File: config.mk
export PLATFORM = asap7
export DESIGN_NAME = alu
export DESIGN_NICKNAME = d
export VERILOG_FILES = /design/src/rtl/alu.sv
export SDC_FILE = /design/constraint.sdc
export NUM_CORES = 1
export LEC_CHECK = 0
export BUFFER_PORTS_ARGS = -buffer_cell BUFx2_ASAP7_75t_R
export CAP_MARGIN = 20
export CORE_AREA = 1 1 6.4 6.6
export CORNER = WC
export DETAILED_ROUTE_END_ITERATION = 7
export DIE_AREA = 0 0 7.4 7.6
export PLACE_DENSITY = 0.85
export SLEW_MARGIN = 20
export SYNTH_ARGS = -nofsm -noshare
export SYNTH_HDL_FRONTEND = slang
export SYNTH_SLANG_ARGS = --single-unit
File: constraint.sdc
# times in ps, capacitances in fF
create_clock -name clk -period 1280 [get_ports clk]
set_input_delay 192 -clock clk [delete_from_list [all_inputs] [get_ports clk]]
set_output_delay 192 -clock clk [all_outputs]
set_load 2 [all_outputs]
File: src/rtl/alu.sv
// 4-bit ALU with registered BCD result display, carry and overflow flags.
// Optional build macro: ALU_SIGNED_BCD_EN (signed magnitude display for SUB).
//
// Ports:
//   clk      : rising-edge clock
//   rst      : asynchronous active-high reset
//   A, B     : 4-bit operands
//   CarryIN  : carry-in for ADD, borrow-in for SUB
//   opCodeA  : operation select
//   CarryOUT : carry, borrow or shifted-out bit (registered)
//   overflow : signed two's-complement overflow (registered)
//   bcd      : hundreds/sign, tens, units BCD digits (registered)
module alu (
  input  logic        clk,
  input  logic        rst,
  input  logic [3:0]  A,
  input  logic [3:0]  B,
  input  logic        CarryIN,
  input  logic [2:0]  opCodeA,
  output logic        CarryOUT,
  output logic        overflow,
  output logic [11:0] bcd
);

  localparam logic [2:0] OP_AND = 3'b000;
  localparam logic [2:0] OP_OR  = 3'b001;
  localparam logic [2:0] OP_XOR = 3'b010;
  localparam logic [2:0] OP_ADD = 3'b011;
  localparam logic [2:0] OP_NOT = 3'b100;
  localparam logic [2:0] OP_SHL = 3'b101;
  localparam logic [2:0] OP_SHR = 3'b110;
  localparam logic [2:0] OP_SUB = 3'b111;

  logic [4:0]  sum;
  logic [4:0]  diff;
  logic [3:0]  r;
  logic        c;
  logic        ov;
  logic [4:0]  v;
  logic        neg;
  logic [3:0]  tens;
  logic [3:0]  units;
  logic [11:0] bcd_d;

  // Extended to 5 bits: sum[4] is the carry, diff[4] the unsigned borrow.
  assign sum  = {1'b0, A} + {1'b0, B} + {4'b0, CarryIN};
  assign diff = {1'b0, A} - {1'b0, B} - {4'b0, CarryIN};

  always_comb begin
    r   = 4'h0;
    c   = 1'b0;
    ov  = 1'b0;
    v   = 5'd0;
    neg = 1'b0;
    unique case (opCodeA)
      OP_AND: r = A & B;
      OP_OR:  r = A | B;
      OP_XOR: r = A ^ B;
      OP_ADD: begin
        r  = sum[3:0];
        c  = sum[4];
        ov = (A[3] == B[3]) && (r[3] != A[3]);
      end
      OP_NOT: r = ~A;
      OP_SHL: begin
        r = {A[2:0], 1'b0};
        c = A[3];
      end
      OP_SHR: begin
        r = {1'b0, A[3:1]};
        c = A[0];
      end
      OP_SUB: begin
        r  = diff[3:0];
        c  = diff[4];
        ov = (A[3] != B[3]) && (r[3] != A[3]);
      end
      default: r = 4'h0;
    endcase

    if (opCodeA == OP_ADD) begin
      v = {c, r};
    end else begin
      v = {1'b0, r};
    end

`ifdef ALU_SIGNED_BCD_EN
    // A borrow means the true difference is negative (-1..-16);
    // show its magnitude with the minus code in the hundreds digit.
    if (opCodeA == OP_SUB && c) begin
      v   = 5'd0 - diff;
      neg = 1'b1;
    end
`endif
  end

  // Double-dabble over the 5-bit value; tens never exceeds 3.
  always_comb begin
    logic [12:0] sh;
    sh = {8'h00, v};
    for (int i = 0; i < 5; i++) begin
      if (sh[8:5] >= 4'd5) begin
        sh[8:5] = sh[8:5] + 4'd3;
      end
      if (sh[12:9] >= 4'd5) begin
        sh[12:9] = sh[12:9] + 4'd3;
      end
      sh = {sh[11:0], 1'b0};
    end
    tens  = sh[12:9];
    units = sh[8:5];
  end

  assign bcd_d = {(neg ? 4'hF : 4'h0), tens, units};

  always_ff @(posedge clk or posedge rst) begin
    if (rst) begin
      CarryOUT <= 1'b0;
      overflow <= 1'b0;
      bcd      <= 12'h000;
    end else begin
      CarryOUT <= c;
      overflow <= ov;
      bcd      <= bcd_d;
    end
  end

endmodule

==> metrics.md, run 1 <==
| Metric | Value |
|---|---|
| WL/cell | 1.43 µm |
| Routed wl M4 | 37 µm |
| Number of global-route vias before repair | 1,263 |
| Fillers | 164 |
| CP endpoint kind | flop |
| Leak | 175 nW |
| CP Launch Type | input port |
| Yosys warnings | 1 |
| Clk slew on worst S/H paths | 22 ps |
| Post-layout min period | 622 ps |
| Tot GR Track Use | 0.0689 |
| Worst Hold Class | input port to asynchronous set/reset pin |
| Nets@finish | 187 |
| HPWL after detailed placement | 258 µm |
| Layout area overhead | 12.2% |
| Die span in y | 7.60 µm |
| Cells after Synth | 147 |
| Multi-input gate area | 11.0 µm² |
| DR vias | 1,311 |
| GPL Wtd Cong | 0.505 |
| Post-route DRC | 0 |
| Maxcap violations | 0 |
| Worst-Margin Slew | 112 ps |
| CP max FO | 9 |
| Die width | 7.40 µm |
| Mapped Area | 16.5 µm² |
| Netlist cell types | 36 |
| CORE AREA | 28.9 µm² |
| Post-synth top area cell | DFFASRHQNx1 |
| WP data required | 1299 ps |
| CTS tree | done |
| Synthesized flop and latch total | 8 |
| Highest ir drop seen on vdd | 0.737 mV |
| Pwr Density | 1190 nW/µm² |
| Drt first pass iters | 2 |
| Commonest non-fill, non-tap cells in the layout | BUFx2, INVx1, NAND2x1, OR3x1, OA21x2 |
| M3 wire length | 163 µm |
| Post-placement setup slack | 603 ps |
| Most common cell after layout, fill and taps aside | BUFx2 |
| Outcome | completed |
| Vias per cell | 6.27 |
| Num Clock Sinks | 8 |
| # hold bufs at CTS | 0 |
| H-tree level count | 1 |
| Seq. cell area | 3.03 µm² |
| CTS Buffer Depth | 2 |
| CP Class | input port to flop |
| Final period utilization | 0.486 |
| WL final | 299 µm |
| Adder-Cell Fraction of Synth Area | 0.0802 |
| Rel. slew slack | 0.650 |
| Final Max Slew Viols | 0 |
| Sequential fraction of the synthesis area | 0.183 |
| Remaining global-route overflow | 0 |
| Unrepaired setup endpoints after global routing | false |
| Largest family of logic cells by synthesized area | simple AND/OR/NAND/NOR gates |
| Clock Tree Root | BUFx2 |
| Total negative slack | 0 ps |
| Final setup margin | 658 ps |
| Final ANT Viol Nets | 0 |
| XOR/XNOR share of the synthesized area | 0.0696 |
| Share of layout cells above drive strength 1 | 0.355 |
| Syn_area_per_cell | 0.113 µm² |
| DR iter-0 viols | 19 |
| Fmax | 1610 MHz |
| CP arrival | 641 ps |
| CTS buffer count | 3 |
| Die ar. | 56.2 µm² |
| Largest net degree at the start of global routing | 15 |
| Ports | 28 |
| Hold Vio Cnt, Final | 0 |
| PostCTS Resize Cnt | 0 |
| Synth top area share | 0.183 |
| Ant. Diodes | 0 |
| Port bufs | 21 |
| Post-CTS Setup Bufs | 0 |
| Synth area leaders | DFFASRHQNx1, OA21x2, INVx1, NAND2x1, MAJx2 |
| Final setup viols | 0 |
| Tot Pwr | 0.0221 mW |
| First-pass GRT wire length | 501 µm |
| DRT M2 WL | 84 µm |
| Compound-Gate Fraction of Synth Area | 0.200 |
| Row cnt | 20 |
| Post-synthesis simple-gate area fraction | 0.315 |
| Initial core utilization | 0.573 |
[area by class of cell]
type / instances / share of cell area
flip-flops and latches: 8 / 0.163
tie cells: 14 / 0.0330
multi-input cells: 100 / 0.592
well taps: 40 / 0.0628
clock buffers: 3 / 0.0118
repair buffers: 21 / 0.0825
inverters: 23 / 0.0542
[power by group]
group / leakage, nW / internal [mW] / switching (mW)
registers: 17.2 / 0.00530 / 0.000203
clock network: 2.83 / 0.00185 / 0.00171
logic: 155 / 0.00615 / 0.00669
[critical path, cell delays in order]
cell and delay [ps]:
BUFx2 40, INVx1 19, MAJx2 44, FAx1 60, INVx1 30, MAJx2 53, AND3x1 27, OR3x1 56
OA21x2 52, OR3x1 52, OAI21x1 14
[Yosys cell counts]
cell,number
BUFx5,1
AND4x2,1
BUFx4f,1
AO22x1,3
MAJx2,7
DFFASRHQNx1,8
AO221x2,1
BUFx2,6
OA21x2,10
BUFx3,2
OR2x2,3
BUFx6f,4
FAx1,2
AND4x1,5
NOR3x1,4
AO32x1,3
NAND2x1,11
OR2x4,1
INVx1,23
OAI21x1,3
AO21x1,6
AO32x2,1
XOR2x1,1
TIELOx1,1
TIEHIx1,1
XNOR2x1,1
XOR2x2,3
OA211x2,1
AND2x2,5
AND3x1,9
AND2x4,1
AOI21x1,1
NOR2x1,4
OAI22x1,1
OR3x1,10
XNOR2x2,2
[metrics by stage]
| step | std cells | utilization | hold slack [ps] | area, µm² |
|---|---|---|---|---|
| floorplan | 159 | - | 190 | 17.1 |
| global placement | 206 | 0.635 | 220 | 18.3 |
| detailed placement | 206 | 0.635 | 221 | 18.3 |
| CTS | 209 | 0.643 | 157 | 18.6 |
| global route | 209 | 0.643 | 158 | 18.6 |
| finish | 209 | 0.643 | 156 | 18.6 |
[flip-flops by register name (all words and copies together) (netlist names)]
register	flops
bcd	6
overflow	1
CarryOUT	1
[how the worst max path moves through the flow]
stage	start	endpoint	slack [ps]
floorplan	B[0]	bcd[2]$_DFF_PP0_	645
global placement	A[0]	bcd[2]$_DFF_PP0_	616
detailed placement	A[0]	bcd[2]$_DFF_PP0_	603
CTS	A[0]	bcd[2]$_DFF_PP0_	662
global route	A[0]	bcd[2]$_DFF_PP0_	647
finish	A[0]	bcd[2]$_DFF_PP0_	658
[routing by layer]
layer	global-route usage	share of wire
M2	0.124	0.28
M3	0.154	0.55
M4	0.0210	0.12
M5	0.0344	0.047
M6	0	0
M7	0	0
[kinds of logic after synthesis]
group / after synthesis
AO/OA/AOI/OAI: 30
AND/OR/NAND/NOR: 54
other: 2
XOR/XNOR: 7
flip-flops: 8
buffers and inverters: 37
adder cells (fa/ha/maj): 9
Power figures use the tool's default switching activity.
==> run 2, diff against run 1 <==
--- a/config.mk
+++ b/config.mk
@@ -5,13 +5,14 @@
 export SDC_FILE = /design/constraint.sdc
 export NUM_CORES = 1
 export LEC_CHECK = 0
+export ABC_AREA = 1
 export BUFFER_PORTS_ARGS = -buffer_cell BUFx2_ASAP7_75t_R
 export CAP_MARGIN = 20
-export CORE_AREA = 1 1 6.4 6.6
+export CORE_AREA = 1 1 7.2 7.4
 export CORNER = WC
 export DETAILED_ROUTE_END_ITERATION = 7
-export DIE_AREA = 0 0 7.4 7.6
-export PLACE_DENSITY = 0.85
+export DIE_AREA = 0 0 8.2 8.4
+export PLACE_DENSITY = 0.76
 export SLEW_MARGIN = 20
 export SYNTH_ARGS = -nofsm -noshare
 export SYNTH_HDL_FRONTEND = slang
==> constraint.sdc (replaced) <==
# times in ps, capacitances in fF
create_clock -name clk -period 560 [get_ports clk]
set_input_delay 84 -clock clk [delete_from_list [all_inputs] [get_ports clk]]
set_output_delay 84 -clock clk [all_outputs]
set_load 2 [all_outputs]
==> run 2 against run 1 <==
Against the previous run: final area grew 20%; highest routed layer unchanged; worst hold slack lost 110 ps; routed wire length grew 2.3%; power grew to 2.6 times the previous value; critical path depth grew 3; flip-flop and latch count is the same; global-route usage shrank 0.91 points; non-clock buffer count grew 12; synthesized area grew 12%; largest power group unchanged; via count grew 6.9%; clock-buffer cell count is the same.
==> metrics.md, run 2 <==
| Metric | Value |
|---|---|
| Outcome | completed |
| Num Clock Sinks | 8 |
| M3 wire length | 143 µm |
| XOR/XNOR share of the synthesized area | 0.0717 |
| Synthesized flop and latch total | 8 |
| CTS tree | done |
| Largest net degree at the start of global routing | 9 |
| GR peak layer | M2 |
| CTS Buffer Depth | 2 |
| Cell mode on critical path | NAND2x1 |
| M3 Use GR | 0.123 |
| DRT M2 WL | 121 µm |
| Post-placement setup slack | -17.6 ps |
| Max FFs per register | 6 |
| WP data required | 581 ps |
| Port bufs | 21 |
| Layout area overhead | 19.9% |
| Synth top area share | 0.164 |
| Tot Pwr | 0.0567 mW |
| Final ANT Viol Nets | 0 |
| GR Util M4 | 0.0180 |
| Routed wl M4 | 29 µm |
| # hold bufs at CTS | 0 |
| Die width | 8.20 µm |
| Maxcap violations | 0 |
| Final setup margin | 45.2 ps |
| Sequential fraction of the synthesis area | 0.164 |
| CORE AREA | 38.2 µm² |
| Slowest cell on the critical path | MAJx2 |
| Syn_area_per_cell | 0.105 µm² |
| Final std cells w/o fill | 261 |
| Adder-Cell Fraction of Synth Area | 0.0362 |
| Number of global-route vias before repair | 1,392 |
| Ant. Diodes | 0 |
| Unrepaired setup endpoints after global routing | false |
| Initial core utilization | 0.484 |
| Largest family of logic cells by synthesized area | simple AND/OR/NAND/NOR gates |
| Rel. slew slack | 0.704 |
| Crit-path cells | BUFx2 -> AND2x2 -> OA21x2 -> FAx1 -> MAJx2 -> XOR2x2 -> NAND2x1 -> NAND2x1 -> OAI21x1 -> AND2x2 -> INVx2 -> OAI21x1 -> NAND2x1 -> NAND2x1 |
| Synth area leaders | DFFASRHQNx1, OAI21x1, INVx1, NOR2x1, AOI21x1 |
| Crit path buffers/inverters | 2 |
| Most flops, register | bcd |
| Pwr Density | 2560 nW/µm² |
| Clk slew on worst S/H paths | 22 ps |
| Post-route DRC | 0 |
| Hold Vio Cnt, Final | 0 |
| Nets@finish | 233 |
| Biggest registers after layout | bcd: 6 flops, CarryOUT: 1 flops, overflow: 1 flops |
| Post-layout min period | 515 ps |
| CP arrival | 535 ps |
| Netlist cell types | 35 |
| Worst Hold Class | input port to asynchronous set/reset pin |
| Die span in y | 8.40 µm |
| Post-synth top area cell | DFFASRHQNx1 |
| Post-CTS Setup Bufs | 0 |
| Remaining global-route overflow | 0 |
| Multi-input gate area | 12.6 µm² |
| Leak | 221 nW |
| CP delay by family, top | simple AND/OR/NAND/NOR gates |
| Most common cell after layout, fill and taps aside | BUFx2 |
| Min Hold Slack | 47.0 ps |
| CTS buffer count | 3 |
| Post-synthesis simple-gate area fraction | 0.304 |
| First-pass GRT wire length | 543 µm |
| Tot GR Track Use | 0.0599 |
| Cells after Synth | 177 |
| H-tree level count | 1 |
| CP endpoint kind | flop |
| Vias per cell | 5.37 |
| CP max FO | 4 |
| Most common cell in the synthesized netlist | INVx1 |
| WL/cell | 1.17 µm |
| DR vias | 1,402 |
| Synth top cells by count | INVx1, NOR2x1, OAI21x1 |
| Share of layout cells above drive strength 1 | 0.335 |
| Commonest non-fill, non-tap cells in the layout | BUFx2, INVx1, NOR2x1, OAI21x1, NAND2x1 |
| Final setup viols | 0 |
| Critical Path Max Stage Delay | 55 ps |
| Ports | 28 |
| Final period utilization | 0.919 |
| GR Util M2 | 0.130 |
| Synth async-reset ratio | 1.00 |
| Row cnt | 23 |
| Final Max Slew Viols | 0 |
| CP Class | input port to flop |
| Worst path depth | 14 |
| Fillers | 228 |
| GPL Wtd Cong | 0.483 |
| Synth Flop Type | DFFASRHQNx1 |
| Worst-Margin Slew | 94.7 ps |
| PostCTS Resize Cnt | 0 |
| Compound-Gate Fraction of Synth Area | 0.268 |
| Final Core Density | 0.580 |
| Drt first pass iters | 4 |
| Fmax | 1940 MHz |
| Placed cell count | 258 |
| DR iter-0 viols | 49 |
| Clock Tree Root | BUFx2 |
| Seq. cell area | 3.03 µm² |
| WL final | 306 µm |
| Mapped Area | 18.5 µm² |
| Yosys warnings | 1 |
| HPWL after detailed placement | 280 µm |
| CP Launch Type | input port |
| Die ar. | 68.9 µm² |
| Highest ir drop seen on vdd | 0.618 mV |
==> run 2: report_power, final <==
part           switching (mW)  internal [mW]  total, mW
registers            0.000567         0.0129     0.0134
clock network         0.00391        0.00424    0.00815
logic                  0.0202         0.0148     0.0351
==> run 2: kinds of logic (layout without fill, tap and decap cells) <==
kind of cell | Yosys count | count (layout)
simple gates | 60 | 60
flops | 8 | 8
other cells | 2 | 14
buf+inv | 51 | 77
fa+ha+maj | 4 | 4
xor+xnor | 8 | 8
compound gates | 44 | 44
==> run 2: routing by layer <==
metal,up-vias,part of all wire
M3,65,0.47
M6,0,0
M2,722,0.40
M5,0,0.039
M7,-,0
M4,14,0.095
M1,601,-
==> run 2: cell type report <==
| type | count | share of cell area |
|---|---|---|
| Clock buffer | 3 | 0.00986 |
| Inverter | 41 | 0.0894 |
| Timing Repair Buffer | 33 | 0.109 |
| Sequential cell | 8 | 0.137 |
| Tie cell | 14 | 0.0276 |
| Tap cell | 46 | 0.0604 |
| Multi-Input combinational cell | 116 | 0.567 |
==> run 2: path summary, 6_finish.rpt <==
kind / startpoint / endpoint / slack, ps
min in group clk: B[3] / overflow$_DFF_PP0_ / 82
max in group asynchronous: rst / bcd[5]$_DFF_PP0_ / 484
min: rst / bcd[0]$_DFF_PP0_ / 47
max: B[0] / bcd[2]$_DFF_PP0_ / 45
==> run 2: per-stage QoR <==
step	area, µm²	setup TNS, ps
floorplan	19.1	0
detailed placement	22.0	-36.4
finish	22.2	0
global route	22.2	0
CTS	22.2	0
global placement	22.0	-4.37
==> run 3, diff against run 2 <==
--- a/config.mk
+++ b/config.mk
@@ -5,13 +5,12 @@
 export SDC_FILE = /design/constraint.sdc
 export NUM_CORES = 1
 export LEC_CHECK = 0
-export ABC_AREA = 1
 export BUFFER_PORTS_ARGS = -buffer_cell BUFx2_ASAP7_75t_R
 export CAP_MARGIN = 20
-export CORE_AREA = 1 1 7.2 7.4
+export CORE_AREA = 1 1 6.9 7.1
 export CORNER = WC
 export DETAILED_ROUTE_END_ITERATION = 7
-export DIE_AREA = 0 0 8.2 8.4
+export DIE_AREA = 0 0 7.9 8.1
 export PLACE_DENSITY = 0.76
 export SLEW_MARGIN = 20
 export SYNTH_ARGS = -nofsm -noshare
==> run 3 against run 2 <==
Against the previous run: core utilization fell by 3.5 points; fmax increased by 6.5%; combinational power fell by 16%; via count is 8.7% lower; critical endpoint is now bcd[3]$_DFF_PP0_; non-clock buffer count decreased by 9; critical path type unchanged; largest power group unchanged; critical path depth down 4; flip-flop and latch count did not move.
==> metrics.md, run 3 (same netlist as run 1, synthesis figures left out) <==
| Metric | Value |
|---|---|
| Outcome | completed |
| CTS tree | done |
| DR vias | 1,280 |
| GPL Wtd Cong | 0.500 |
| Placed cell count | 213 |
| Clock Tree Root | BUFx2 |
| Final std cells w/o fill | 216 |
| Most common cell after layout, fill and taps aside | BUFx2 |
| Final setup margin | 76.4 ps |
| Largest net degree at the start of global routing | 15 |
| Final period utilization | 0.864 |
| Layout area overhead | 14.2% |
| Total negative slack | 0 ps |
| Final ANT Viol Nets | 0 |
| Commonest non-fill, non-tap cells in the layout | BUFx2, INVx1, NAND2x1, OR3x1, OA21x2 |
| HPWL after detailed placement | 260 µm |
| Die ar. | 64.0 µm² |
| Die width | 7.90 µm |
| Hold Vio Cnt, Final | 0 |
| Maxcap violations | 0 |
| Max FFs per register | 6 |
| Post-layout min period | 484 ps |
| CP Launch Type | input port |
| Most flops, register | bcd |
| Ports | 28 |
| Port bufs | 21 |
| Tot GR Track Use | 0.0606 |
| Min Hold Slack | 48.6 ps |
| Final Instance Area | 18.9 µm² |
| Crit-path cells | BUFx2 -> MAJx2 -> INVx1 -> FAx1 -> OAI22x1 -> OR3x1 -> AND4x2 -> OA21x2 -> AND3x1 -> AO221x2 |
| Fmax | 2070 MHz |
| CP endpoint kind | flop |
| Remaining global-route overflow | 0 |
| First-pass GRT wire length | 512 µm |
| CP arrival | 507 ps |
| Drt first pass iters | 2 |
| Pwr Density | 2670 nW/µm² |
| Final Max Slew Viols | 0 |
| Unrepaired setup endpoints after global routing | false |
| Critical Path Max Stage Delay | 77 ps |
| CP max FO | 6 |
| Ant. Diodes | 0 |
| Initial core utilization | 0.478 |
| Biggest registers after layout | bcd: 6 flops, CarryOUT: 1 flops, overflow: 1 flops |
| CTS buffer count | 3 |
| Post-placement setup slack | 19.9 ps |
| Clk slew on worst S/H paths | 22 ps |
| Number of global-route vias before repair | 1,276 |
| Final setup viols | 0 |
| CTS Buffer Depth | 2 |
| Share of layout cells above drive strength 1 | 0.366 |
| DR iter-0 viols | 10 |
| Post-route DRC | 0 |
| PostCTS Resize Cnt | 0 |
| Crit path buffers/inverters | 2 |
| WL/cell | 1.35 µm |
| Die span in y | 8.10 µm |
| Leak | 178 nW |
| Tot Pwr | 0.0504 mW |
| WP data required | 583 ps |
| Placed cell areas | 18.7 µm² |
| Vias per cell | 5.93 |
| Num Clock Sinks | 8 |
| Highest ir drop seen on vdd | 1.59 mV |
| Slowest cell on the critical path | FAx1 |
| Row cnt | 22 |
| WL final | 292 µm |
| Rel. slew slack | 0.697 |
| Nets@finish | 190 |
| # hold bufs at CTS | 0 |
| CP Class | input port to flop |
| CP delay by family, top | adder cells |
| H-tree level count | 1 |
| Final Core Density | 0.545 |
| CORE AREA | 34.6 µm² |
| Worst Hold Class | input port to asynchronous set/reset pin |
| Worst-Margin Slew | 96.9 ps |
| Post-CTS Setup Bufs | 0 |
-- run 3: cell count changes in the layout (fill, tap and decap cells not counted), sizes merged, moves of 4 or more --
cell / before / now
MAJ: 2 / 7
NOR2: 19 / 4
NAND2: 15 / 11
NOR3: 0 / 4
OA21: 5 / 10
AND4: 0 / 6
INV: 41 / 23
AOI21: 11 / 1
BUF: 36 / 27
OAI21: 16 / 3
OR3: 3 / 10
-- run 3: report_power, final --
group	switching [mW]	internal, mW
registers	0.000461	0.0121
logic	0.0151	0.0143
clock network	0.00398	0.00424
total	0.0196	0.0307
-- run 3: how the worst max path moves through the flow --
| stage | start | to | slack (ps) | cells past startpoint |
|---|---|---|---|---|
| after floorplan | B[0] | bcd[2]$_DFF_PP0_ | 33 | 10 |
| after global placement | B[0] | bcd[3]$_DFF_PP0_ | 27 | 10 |
| after detailed placement | B[0] | bcd[3]$_DFF_PP0_ | 20 | 10 |
| after CTS | B[0] | bcd[3]$_DFF_PP0_ | 79 | 10 |
| after global routing | B[0] | bcd[3]$_DFF_PP0_ | 71 | 10 |
| final | B[0] | bcd[3]$_DFF_PP0_ | 76 | 10 |
-- run 3: final cells by class --
cell class | instances | area, µm²
multi-input cells | 100 | 11.0
well taps | 44 | 1.28
flip-flops and latches | 8 | 3.03
fillers | 206 | 15.7
clock buffers | 3 | 0.219
inverters | 23 | 1.01
tie cells | 14 | 0.612
repair buffers | 24 | 1.75
-- run 3: routing by layer --
layer | wire length (µm) | vias up | track usage
M7 | 0 | - | 0
M6 | 0 | 0 | 0
M5 | 11 | 0 | 0.0185
M4 | 29 | 16 | 0.0209
M3 | 161 | 73 | 0.144
M2 | 90 | 671 | 0.107
M1 | - | 520 | -
